[config.mk]
export PLATFORM = asap7
export DESIGN_NAME = reg_scoreboard_flat
export DESIGN_NICKNAME = d
export VERILOG_FILES = /design/src/rtl/reg_scoreboard_pkg.sv /design/src/rtl/reg_scoreboard_if.sv /design/src/rtl/reg_scoreboard_counter.sv /design/src/rtl/reg_scoreboard.sv /design/src/flat_wrapper.sv
export SDC_FILE = /design/constraint.sdc
export NUM_CORES = 1
export LEC_CHECK = 0
export BUFFER_PORTS_ARGS = -buffer_cell BUFx2_ASAP7_75t_R
export CORE_ASPECT_RATIO = 1.4
export CORE_MARGIN = 0.5
export CORE_UTILIZATION = 43
export CORNER = BC
export CTS_CLUSTER_DIAMETER = 10
export DETAILED_ROUTE_END_ITERATION = 6
export GPL_TIMING_DRIVEN = 0
export PLACE_DENSITY = 0.7
export SYNTH_ARGS = -nofsm -noshare
export SYNTH_HDL_FRONTEND = slang
export SYNTH_SLANG_ARGS = --single-unit
[constraint.sdc]
# times in ps, capacitances in fF
create_clock -name clk -period 1250 [get_ports clk]
set_clock_uncertainty 10 [all_clocks]
set_input_delay 250 -clock clk [delete_from_list [all_inputs] [get_ports clk]]
set_output_delay 250 -clock clk [all_outputs]
set_load 1 [all_outputs]
[src/rtl/reg_scoreboard_pkg.sv]
// Shared sizing constants and helpers for the register write scoreboard.
package reg_scoreboard_pkg;

  localparam int NUM_REGS   = 16;
  localparam int REG_W      = 4;
  localparam int CNT_W      = 2;
  localparam int TOT_W      = 5;
  // The status flags occupy one extra counter slot after the registers.
  localparam int STATUS_IDX = NUM_REGS;
  localparam int NUM_CNT    = NUM_REGS + 1;

  localparam logic [CNT_W-1:0] CNT_MAX  = {CNT_W{1'b1}};
  localparam logic [CNT_W-1:0] CNT_ONE  = {{(CNT_W-1){1'b0}}, 1'b1};
  localparam logic [CNT_W-1:0] CNT_ZERO = {CNT_W{1'b0}};
  localparam logic [TOT_W-1:0] TOT_ZERO = {TOT_W{1'b0}};

  typedef logic [REG_W-1:0] reg_idx_t;

  function automatic logic [TOT_W-1:0] tot_ext(input logic b);
    return {{(TOT_W-1){1'b0}}, b};
  endfunction

endpackage

[src/rtl/reg_scoreboard_if.sv]
// Issue/writeback/status bundle between the ID stage and the scoreboard.
interface reg_scoreboard_if;
  import reg_scoreboard_pkg::*;

  logic                flush;
  logic                issue_valid;
  logic                issue_wb_en;
  reg_idx_t            issue_dest;
  logic                issue_s;
  reg_idx_t            src1;
  reg_idx_t            src2;
  logic                src2_used;
  logic                use_status;
  logic                wb_valid;
  reg_idx_t            wb_dest;
  logic                status_retire;
  logic                hazard;
  logic                issue_fire;
  logic [NUM_REGS-1:0] busy_vec;
  logic                status_busy;
  logic [TOT_W-1:0]    outstanding;
  logic                drained;
  logic                err;

  modport master (
    output flush, issue_valid, issue_wb_en, issue_dest, issue_s, src1, src2,
           src2_used, use_status, wb_valid, wb_dest, status_retire,
    input  hazard, issue_fire, busy_vec, status_busy, outstanding, drained, err
  );

  modport slave (
    input  flush, issue_valid, issue_wb_en, issue_dest, issue_s, src1, src2,
           src2_used, use_status, wb_valid, wb_dest, status_retire,
    output hazard, issue_fire, busy_vec, status_busy, outstanding, drained, err
  );

endinterface

[src/rtl/reg_scoreboard_counter.sv]
// Saturating up/down counter for one tracked register or the status flags.
module sb_counter
  import reg_scoreboard_pkg::*;
(
  input  logic clk,
  input  logic rst_n,
  input  logic i_inc,
  input  logic i_dec,
  input  logic i_clr,
  output logic o_nonzero,
  output logic o_at_max,
  output logic o_underflow,
  output logic o_overflow
);

  logic [CNT_W-1:0] r_cnt;
  logic             w_nonzero;
  logic             w_at_max;

  assign w_nonzero = (r_cnt != CNT_ZERO);
  assign w_at_max  = (r_cnt == CNT_MAX);

  // Simultaneous inc and dec cancel; out-of-range steps hold the count.
  always_ff @(posedge clk or negedge rst_n) begin
    if (!rst_n) begin
      r_cnt <= CNT_ZERO;
    end else if (i_clr) begin
      r_cnt <= CNT_ZERO;
    end else if (i_inc && !i_dec && !w_at_max) begin
      r_cnt <= r_cnt + CNT_ONE;
    end else if (i_dec && !i_inc && w_nonzero) begin
      r_cnt <= r_cnt - CNT_ONE;
    end else begin
      r_cnt <= r_cnt;
    end
  end

  assign o_nonzero   = w_nonzero;
  assign o_at_max    = w_at_max;
  assign o_underflow = i_dec & ~i_inc & ~w_nonzero & ~i_clr;
  assign o_overflow  = i_inc & ~i_dec & w_at_max & ~i_clr;

endmodule

[src/rtl/reg_scoreboard.sv]
// Tracks in-flight register and flag writes from issue to writeback and stalls RAW hazards.
module reg_scoreboard
  import reg_scoreboard_pkg::*;
(
  input  logic             clk,
  input  logic             rst_n,
  reg_scoreboard_if.slave  sb
);

  logic [NUM_CNT-1:0]  w_inc;
  logic [NUM_CNT-1:0]  w_dec;
  logic [NUM_CNT-1:0]  w_nz;
  logic [NUM_CNT-1:0]  w_max;
  logic [NUM_CNT-1:0]  w_unf;
  logic [NUM_CNT-1:0]  w_ovf;
  logic [NUM_REGS-1:0] w_reg_nz;
  logic [NUM_REGS-1:0] w_reg_max;
  logic                w_hazard;
  logic                w_fire;
  logic                w_inc_eff;
  logic                w_dec_eff;
  logic [TOT_W-1:0]    r_outstanding;
  logic                r_err;

  assign w_reg_nz  = w_nz[NUM_REGS-1:0];
  assign w_reg_max = w_max[NUM_REGS-1:0];

  assign w_hazard = sb.issue_valid &
                    (  w_reg_nz[sb.src1]
                     | (sb.src2_used   & w_reg_nz[sb.src2])
                     | (sb.use_status  & w_nz[STATUS_IDX])
                     | (sb.issue_wb_en & w_reg_max[sb.issue_dest])
                     | (sb.issue_s     & w_max[STATUS_IDX]));

  assign w_fire = sb.issue_valid & ~w_hazard & ~sb.flush;

  for (genvar g = 0; g < NUM_REGS; g++) begin : g_reg_ctl
    assign w_inc[g] = w_fire & sb.issue_wb_en & (sb.issue_dest == REG_W'(g));
    assign w_dec[g] = sb.wb_valid & ~sb.flush & (sb.wb_dest == REG_W'(g));
  end

  assign w_inc[STATUS_IDX] = w_fire & sb.issue_s;
  assign w_dec[STATUS_IDX] = sb.status_retire & ~sb.flush;

  for (genvar g = 0; g < NUM_CNT; g++) begin : g_cnt
    sb_counter u_cnt (
      .clk         (clk),
      .rst_n       (rst_n),
      .i_inc       (w_inc[g]),
      .i_dec       (w_dec[g]),
      .i_clr       (sb.flush),
      .o_nonzero   (w_nz[g]),
      .o_at_max    (w_max[g]),
      .o_underflow (w_unf[g]),
      .o_overflow  (w_ovf[g])
    );
  end

  // Only steps that actually moved a register counter reach the total.
  assign w_inc_eff = |(w_inc[NUM_REGS-1:0] & ~w_ovf[NUM_REGS-1:0]);
  assign w_dec_eff = |(w_dec[NUM_REGS-1:0] & ~w_unf[NUM_REGS-1:0]);

  // Total in-flight register writes.
  always_ff @(posedge clk or negedge rst_n) begin
    if (!rst_n) begin
      r_outstanding <= TOT_ZERO;
    end else if (sb.flush) begin
      r_outstanding <= TOT_ZERO;
    end else begin
      r_outstanding <= r_outstanding + tot_ext(w_inc_eff) - tot_ext(w_dec_eff);
    end
  end

  // Sticky error; flush leaves it alone so only reset clears it.
  always_ff @(posedge clk or negedge rst_n) begin
    if (!rst_n) begin
      r_err <= 1'b0;
    end else begin
      r_err <= r_err | (|w_unf) | (|w_ovf);
    end
  end

  assign sb.hazard      = w_hazard;
  assign sb.issue_fire  = w_fire;
  assign sb.busy_vec    = w_reg_nz;
  assign sb.status_busy = w_nz[STATUS_IDX];
  assign sb.outstanding = r_outstanding;
  assign sb.drained     = (r_outstanding == TOT_ZERO) & ~w_nz[STATUS_IDX];
  assign sb.err         = r_err;

endmodule

[src/flat_wrapper.sv]
// flat-port wrapper written by rule: the top's interface ports become plain ports
module reg_scoreboard_flat import reg_scoreboard_pkg::*;
  (clk, rst_n, sb_flush, sb_issue_valid, sb_issue_wb_en, sb_issue_dest, sb_issue_s, sb_src1, sb_src2, sb_src2_used, sb_use_status, sb_wb_valid, sb_wb_dest, sb_status_retire, sb_hazard, sb_issue_fire, sb_busy_vec, sb_status_busy, sb_outstanding, sb_drained, sb_err);
  reg_scoreboard_if sb_i ();
  input  logic clk;
  input  logic rst_n;
  input wire logic [$bits(sb_i.flush)-1:0] sb_flush;
  input wire logic [$bits(sb_i.issue_valid)-1:0] sb_issue_valid;
  input wire logic [$bits(sb_i.issue_wb_en)-1:0] sb_issue_wb_en;
  input wire logic [$bits(sb_i.issue_dest)-1:0] sb_issue_dest;
  input wire logic [$bits(sb_i.issue_s)-1:0] sb_issue_s;
  input wire logic [$bits(sb_i.src1)-1:0] sb_src1;
  input wire logic [$bits(sb_i.src2)-1:0] sb_src2;
  input wire logic [$bits(sb_i.src2_used)-1:0] sb_src2_used;
  input wire logic [$bits(sb_i.use_status)-1:0] sb_use_status;
  input wire logic [$bits(sb_i.wb_valid)-1:0] sb_wb_valid;
  input wire logic [$bits(sb_i.wb_dest)-1:0] sb_wb_dest;
  input wire logic [$bits(sb_i.status_retire)-1:0] sb_status_retire;
  output wire logic [$bits(sb_i.hazard)-1:0] sb_hazard;
  output wire logic [$bits(sb_i.issue_fire)-1:0] sb_issue_fire;
  output wire logic [$bits(sb_i.busy_vec)-1:0] sb_busy_vec;
  output wire logic [$bits(sb_i.status_busy)-1:0] sb_status_busy;
  output wire logic [$bits(sb_i.outstanding)-1:0] sb_outstanding;
  output wire logic [$bits(sb_i.drained)-1:0] sb_drained;
  output wire logic [$bits(sb_i.err)-1:0] sb_err;
  assign sb_i.flush = sb_flush;
  assign sb_i.issue_valid = sb_issue_valid;
  assign sb_i.issue_wb_en = sb_issue_wb_en;
  assign sb_i.issue_dest = sb_issue_dest;
  assign sb_i.issue_s = sb_issue_s;
  assign sb_i.src1 = sb_src1;
  assign sb_i.src2 = sb_src2;
  assign sb_i.src2_used = sb_src2_used;
  assign sb_i.use_status = sb_use_status;
  assign sb_i.wb_valid = sb_wb_valid;
  assign sb_i.wb_dest = sb_wb_dest;
  assign sb_i.status_retire = sb_status_retire;
  assign sb_hazard = sb_i.hazard;
  assign sb_issue_fire = sb_i.issue_fire;
  assign sb_busy_vec = sb_i.busy_vec;
  assign sb_status_busy = sb_i.status_busy;
  assign sb_outstanding = sb_i.outstanding;
  assign sb_drained = sb_i.drained;
  assign sb_err = sb_i.err;
  reg_scoreboard u_core (.clk(clk), .rst_n(rst_n), .sb(sb_i));
endmodule
==> results of run 1 <==
==> kinds of logic after synthesis <==
family          count (synthesis)
simple gates                  238
compound gates                139
buf+inv                       110
flops                          40
xor+xnor                        6
fa+ha+maj                       1
other cells                     1
==> metal layers <==
layer | share of wire [%] | up-vias | GRT usage (%)
M7 | 0 | - | 0
M3 | 55 | 346 | 26.71
M1 | - | 1999 | -
M6 | 0 | 0 | 0
M5 | 2.2 | 0 | 2.510
M2 | 32 | 2931 | 22.60
M4 | 10 | 33 | 2.472
==> placed cells by master (no fill, tap or decap), types with 15 or more instances in the layout <==
cell,count
TIEHIx1,40
NAND2x1,41
AOI21x1,16
AND2x2,41
AO21x1,31
OA21x2,29
OA211x2,25
AND3x1,25
NOR2x1,25
AND4x1,17
OR3x1,38
BUFx2,82
DFFASRHQNx1,40
INVx1,60
OR2x2,15
==> path summary, 6_finish.rpt <==
| check | cells after the start | slack, ps | end | from |
|---|---|---|---|---|
| setup / recovery | 11 | 538 | sb_hazard | sb_src1[0] |
| hold / removal | 2 | 44 | u_core.g_cnt[8].u_cnt.r_cnt[0] | u_core.g_cnt[8].u_cnt.r_cnt[0] |
| setup reg to reg | 17 | 793 | u_core.sb.outstanding[4] | u_core.g_cnt[2].u_cnt.r_cnt[0] |
| hold reg to reg | 2 | 44 | u_core.g_cnt[8].u_cnt.r_cnt[0] | u_core.g_cnt[8].u_cnt.r_cnt[0] |
| max in group asynchronous | 1 | 981 | u_core.g_cnt[6].u_cnt.r_cnt[1] | rst_n |
| min in group asynchronous | 1 | 215 | u_core.g_cnt[8].u_cnt.r_cnt[1] | rst_n |
==> power breakdown <==
| group | internal, mW | switching (mW) | total [mW] | leakage (nW) |
|---|---|---|---|---|
| combinational | 0.0111 | 0.0159 | 0.0271 | 39.9 |
| clock | 0.0172 | 0.0174 | 0.0346 | 0.734 |
| sequential | 0.0267 | 0.000330 | 0.0271 | 4.00 |
| total | 0.0551 | 0.0336 | 0.0887 | 44.6 |
==> through the flow <==
step	setup WS (ps)	total power, mW
global route	531.4	0.09116
floorplan	571.4	0.04832
global placement	540.2	0.05452
CTS	538.9	0.08852
finish	538.0	0.08871
detailed placement	539.1	0.05478
==> state kept, by name (all words and copies together) (netlist names) <==
register,flops
u_core.g_cnt.u_cnt.r_cnt,34
u_core.sb.err,1
u_core.sb.outstanding,5
==> layout make-up <==
cell class	instances	area, sq um	area share [%]
multi-input cells	384	39.57	55.95
flip-flops and latches	40	15.16	21.44
plain buffers	50	4.374	6.184
repair buffers	45	3.281	4.638
well taps	104	3.033	4.288
inverters	60	2.624	3.711
tie cells	40	1.750	2.474
clock buffers	7	0.8602	1.216
clock inverters	1	0.07290	0.1031
==> worst max-delay path, stage by stage <==
cell and delay [ps]:
BUFx2 16, BUFx3 22, NAND3x1 8, OA211x2 26
OR3x1 23, NAND3x1 13, AND5x2 34, BUFx6f 20
OAI21x1 8, AND2x2 15, BUFx2 13
==> impl_results.md, run 1 <==
- H-tree levels: 2
- CP endpoint kind: output port
- Leading area contributor after synthesis: DFFASRHQNx1
- Max_cap viols: 0
- Crit Path Max Fanout: 10
- Clock-pin slew on the worst setup and hold paths: 20 ps
- Status: complete, no violations
- Post-synth top area share: 24.55%
- Unrepaired setup endpoints after global routing: false
- Syn_area_per_cell: 0.1155 sq um
- Hold slack final: 44.19 ps
- Compound-Gate Fraction of Synth Area: 25.28%
- Vias in the first global route: 4,883
- Number of diodes: 0
- Largest family of logic cells by synthesized area: simple AND/OR/NAND/NOR gates
- Mapped Cells: 535
- Tcrit/Tclk final: 56.96%
- Final ANT Viol Nets: 0
- Top cells by area, synth: DFFASRHQNx1, AND2x2, NAND2x1, OR3x1, OA21x2
- Total core area: 141.0 sq um
- Dpl cell area: 69.79 sq um
- GRT Overall Usage: 11.38%
- Setup Crit Path Kind: primary input to output port
- Cell Area, Synth: 61.78 sq um
- Setup Viol. Count Final: 0
- Final WL: 1558 microns
- Fraction of the mapped netlist area in simple logic gates: 36.89%
- Routed length per instance: 2.131 microns
- Most common cell in the netlist: INVx1
- Largest net degree at the start of global routing: 41
- Number of CTS-inserted buffers: 5
- Iteration-0 DRC Markers: 122
- Gpl congestion: 0.6032
- Total grt overflow: 0
- Fillcell total: 766
- Fin. max-slew vios: 0
- Register area share after synthesis: 24.55%
- LEAKAGE: 44.60 nW
- M3 Wirelength: 864 microns
- Area share of fa/ha/maj cells after synthesis: 0.3304%
- Worst Hold Class: flip-flop to flip-flop
- Library cells used by synthesis: 43
- Power density over the cells: 1254 mW/mm^2
- Initial Utilization: 43.81%
- Commonest cells in the synthesized netlist: INVx1, AND2x2, NAND2x1
- # resized after CTS: 0
- Syn. warnings: 1
- Die W: 11.13 microns
- Dpl hpwl: 1240 microns
- WL M2: 501 microns
- Boundary Pins: 52
- Layout Cells excl Fill: 731
- Via Count: 5,309
- Skew-Pair Late Insertion Delay: 44 ps
- FMAX: 1.405 GHz
- Fin crit period: 712.0 ps
- Drc violations: 0
- Crit path required time: 990 ps
- DR vias/cell: 7.263
- Nets: 653
- Finished Core Util: 50.16%
- Longest Clk Path Bufs: 2
- Crit path DAT: 452 ps
- Root buffer cell: BUFx4
- Die ar.: 169.0 sq um
- # Post-CTS Setup Buffers: 0
- Yosys reg bits: 40
- CP Launch Type: primary input
- Worst IR Drop VDD: 0.5273 mV
- Num Clock Sinks: 40
- Tightest Pin Transition: 141.8 ps
- Relative slew slack: 55.68%
- Row cnt: 52
- First-pass GRT wire length: 2419 microns
- Share of layout cells above drive strength 1: 37.48%
- Total negative setup slack: 0 ps
- Endpoints failing hold: 0
- Final instance area: 70.73 sq um
- Drt first pass iters: 4
- Main synth FF type: DFFASRHQNx1
- Port bufs: 45
- Synth async-reset ratio: 100.0%
- Die Ht: 15.18 microns
- Syn-to-layout area delta: 14.49%
- CTS Hold Bufs: 0
- Routed wl M4: 157 microns
- Placed cells: 723
- CTS tree: built
- Xor/xnor share of the synthesized area: 1.558%
Note: power is estimated with default switching activity, not from simulation.
==> inputs of run 2 (changes only) <==
- PLACE_DENSITY: 0.7 -> 0.73
- clock period: 1250 -> 640 ps (I/O delays scaled with it)
==> run 2 against run 1 <==
Effect of this change:
- routed wire length is 2.8% lower
- cell area is 0.14% lower
- worst hold slack worse by 0.51 ps
- register-to-register slack worse by 600 ps
- final cell count stayed put
- clock power is 73% higher
- die area stayed put
- first-iteration DRC count is 9.0% lower
- via count is 0.98% lower
- sequential power is 95% higher
- sequential share of layout area hardly changed
- combinational power is 95% higher
- critical path type is now primary input to flip-flop
- critical endpoint is now u_core.sb.outstanding[4]
- largest power group unchanged
- highest routed layer unchanged
==> impl_results.md, run 2 (synthesized netlist as in run 1, its figures left out) <==
- Die W: 11.13 microns
- Setup Viol. Count Final: 0
- Endpoints failing hold: 0
- Die Ht: 15.18 microns
- Total grt overflow: 0
- Total core area: 141.0 sq um
- DR vias/cell: 7.192
- Crit path required time: 660 ps
- Crit path DAT: 515 ps
- Root buffer cell: BUFx4
- Number of diodes: 0
- Routed length per instance: 2.073 microns
- Max_cap viols: 0
- # Post-CTS Setup Buffers: 0
- Final WL: 1515 microns
- Worst Hold Class: flip-flop to flip-flop
- Drc violations: 0
- Relative slew slack: 56.65%
- CP endpoint kind: flip-flop
- CTS tree: built
- Fin crit period: 495.3 ps
- Vias in the first global route: 4,831
- Initial Utilization: 43.81%
- Gpl congestion: 0.5998
- Fin. max-slew vios: 0
- M2 usage: 22.06%
- Total negative setup slack: 0 ps
- Unrepaired setup endpoints after global routing: false
- Clock-pin slew on the worst setup and hold paths: 17 ps
- Share of layout cells above drive strength 1: 37.48%
- Setup Crit Path Kind: primary input to flip-flop
- Power density over the cells: 2348 mW/mm^2
- Max FFs per register: 34
- Commonest cells after routing, fill and taps aside: BUFx2, INVx1, NAND2x1, AND2x2
- First-pass GRT wire length: 2359 microns
- Finished Core Util: 50.08%
- Largest reg by FF count: u_core.g_cnt.u_cnt.r_cnt
- Worst IR Drop VDD: 0.9267 mV
- CTS Hold Bufs: 0
- Row cnt: 52
- # resized after CTS: 0
- Syn-to-layout area delta: 14.33%
- Longest Clk Path Bufs: 2
- Via Count: 5,257
- Grt M4 use: 2.664%
- Tightest Pin Transition: 138.7 ps
- LEAKAGE: 44.49 nW
- Port bufs: 45
- Drt first pass iters: 4
- Largest net degree at the start of global routing: 41
- Dpl hpwl: 1205 microns
- Boundary Pins: 52
- Num Clock Sinks: 40
- GR Layer Usage M3: 24.98%
- CP Launch Type: primary input
- Final Power: 165.8 uW
- Grt peak-use layer: M3
- Status: complete, no violations
- Die ar.: 169.0 sq um
- GRT Overall Usage: 11.03%
- Commonest non-fill, non-tap cell in the layout: BUFx2
- H-tree levels: 2
- Final ANT Viol Nets: 0
- Iteration-0 DRC Markers: 111
- Skew-Pair Late Insertion Delay: 44 ps
- Tcrit/Tclk final: 77.40%
- Number of CTS-inserted buffers: 5
- Nets: 653
- Crit Path Max Fanout: 10
- FMAX: 2.019 GHz
==> run 2: per-stage QoR <==
| step | instance area [sq um] | std cells | setup WS (ps) | hold WS [ps] |
|---|---|---|---|---|
| after floorplan | 63.48 | 574 | 127.5 | 40.03 |
| after global placement | 69.79 | 723 | 107.4 | 41.93 |
| after detailed placement | 69.79 | 723 | 106.1 | 43.40 |
| after CTS | 70.63 | 731 | 149.4 | 43.48 |
| after global routing | 70.63 | 731 | 136.4 | 45.62 |
| final | 70.63 | 731 | 144.7 | 43.68 |
==> run 2: layer usage <==
| layer | wire length, microns | vias up |
|---|---|---|
| M1 | - | 1999 |
| M2 | 495 | 2879 |
| M3 | 814 | 327 |
| M4 | 151 | 52 |
| M5 | 54 | 0 |
| M6 | 0 | 0 |
| M7 | 0 | - |
==> run 2: power by group <==
group | internal, mW | total (mW) | switching, mW | leakage (nW)
logic | 0.0217 | 0.0528 | 0.0311 | 39.9
registers | 0.0523 | 0.0529 | 0.000636 | 4.00
clock network | 0.0297 | 0.0600 | 0.0303 | 0.620
==> run 2: worst max-delay path: stages <==
cell and delay, ps:
BUFx3 17, BUFx6f 20, OR3x1 20, OA211x2 25, OR3x1 21, AND4x2 20
AND2x4 21, OA211x2 28, OR3x1 21, OR4x1 34, XNOR2x2 25, OR2x2 20
FAx1 25, INVx1 9, OR4x1 26, OA21x2 14, XNOR2x2 20, AND2x2 14
==> run 2: worst paths after layout <==
path,start,to,slack [ps],cells past startpoint
max in group asynchronous,rst_n,u_core.g_cnt[1].u_cnt.r_cnt[0],496,1
worst min register to register,u_core.g_cnt[8].u_cnt.r_cnt[0],u_core.g_cnt[8].u_cnt.r_cnt[0],44,2
min in group asynchronous,rst_n,u_core.g_cnt[8].u_cnt.r_cnt[0],96,1
worst max-delay path,sb_issue_dest[0],u_core.sb.outstanding[4],145,18
worst min-delay path,u_core.g_cnt[8].u_cnt.r_cnt[0],u_core.g_cnt[8].u_cnt.r_cnt[0],44,2
worst max register to register,u_core.g_cnt[2].u_cnt.r_cnt[0],u_core.sb.outstanding[4],190,17
==> run 2: cell type report <==
type / instances / area [sq um]
plain buffers: 50 / 4.374
flip-flops and latches: 40 / 15.16
tie cells: 40 / 1.750
repair buffers: 45 / 3.281
clock buffers: 8 / 0.8311
inverters: 60 / 2.624
well taps: 104 / 3.033
multi-input cells: 384 / 39.57
fillers: 786 / 70.39
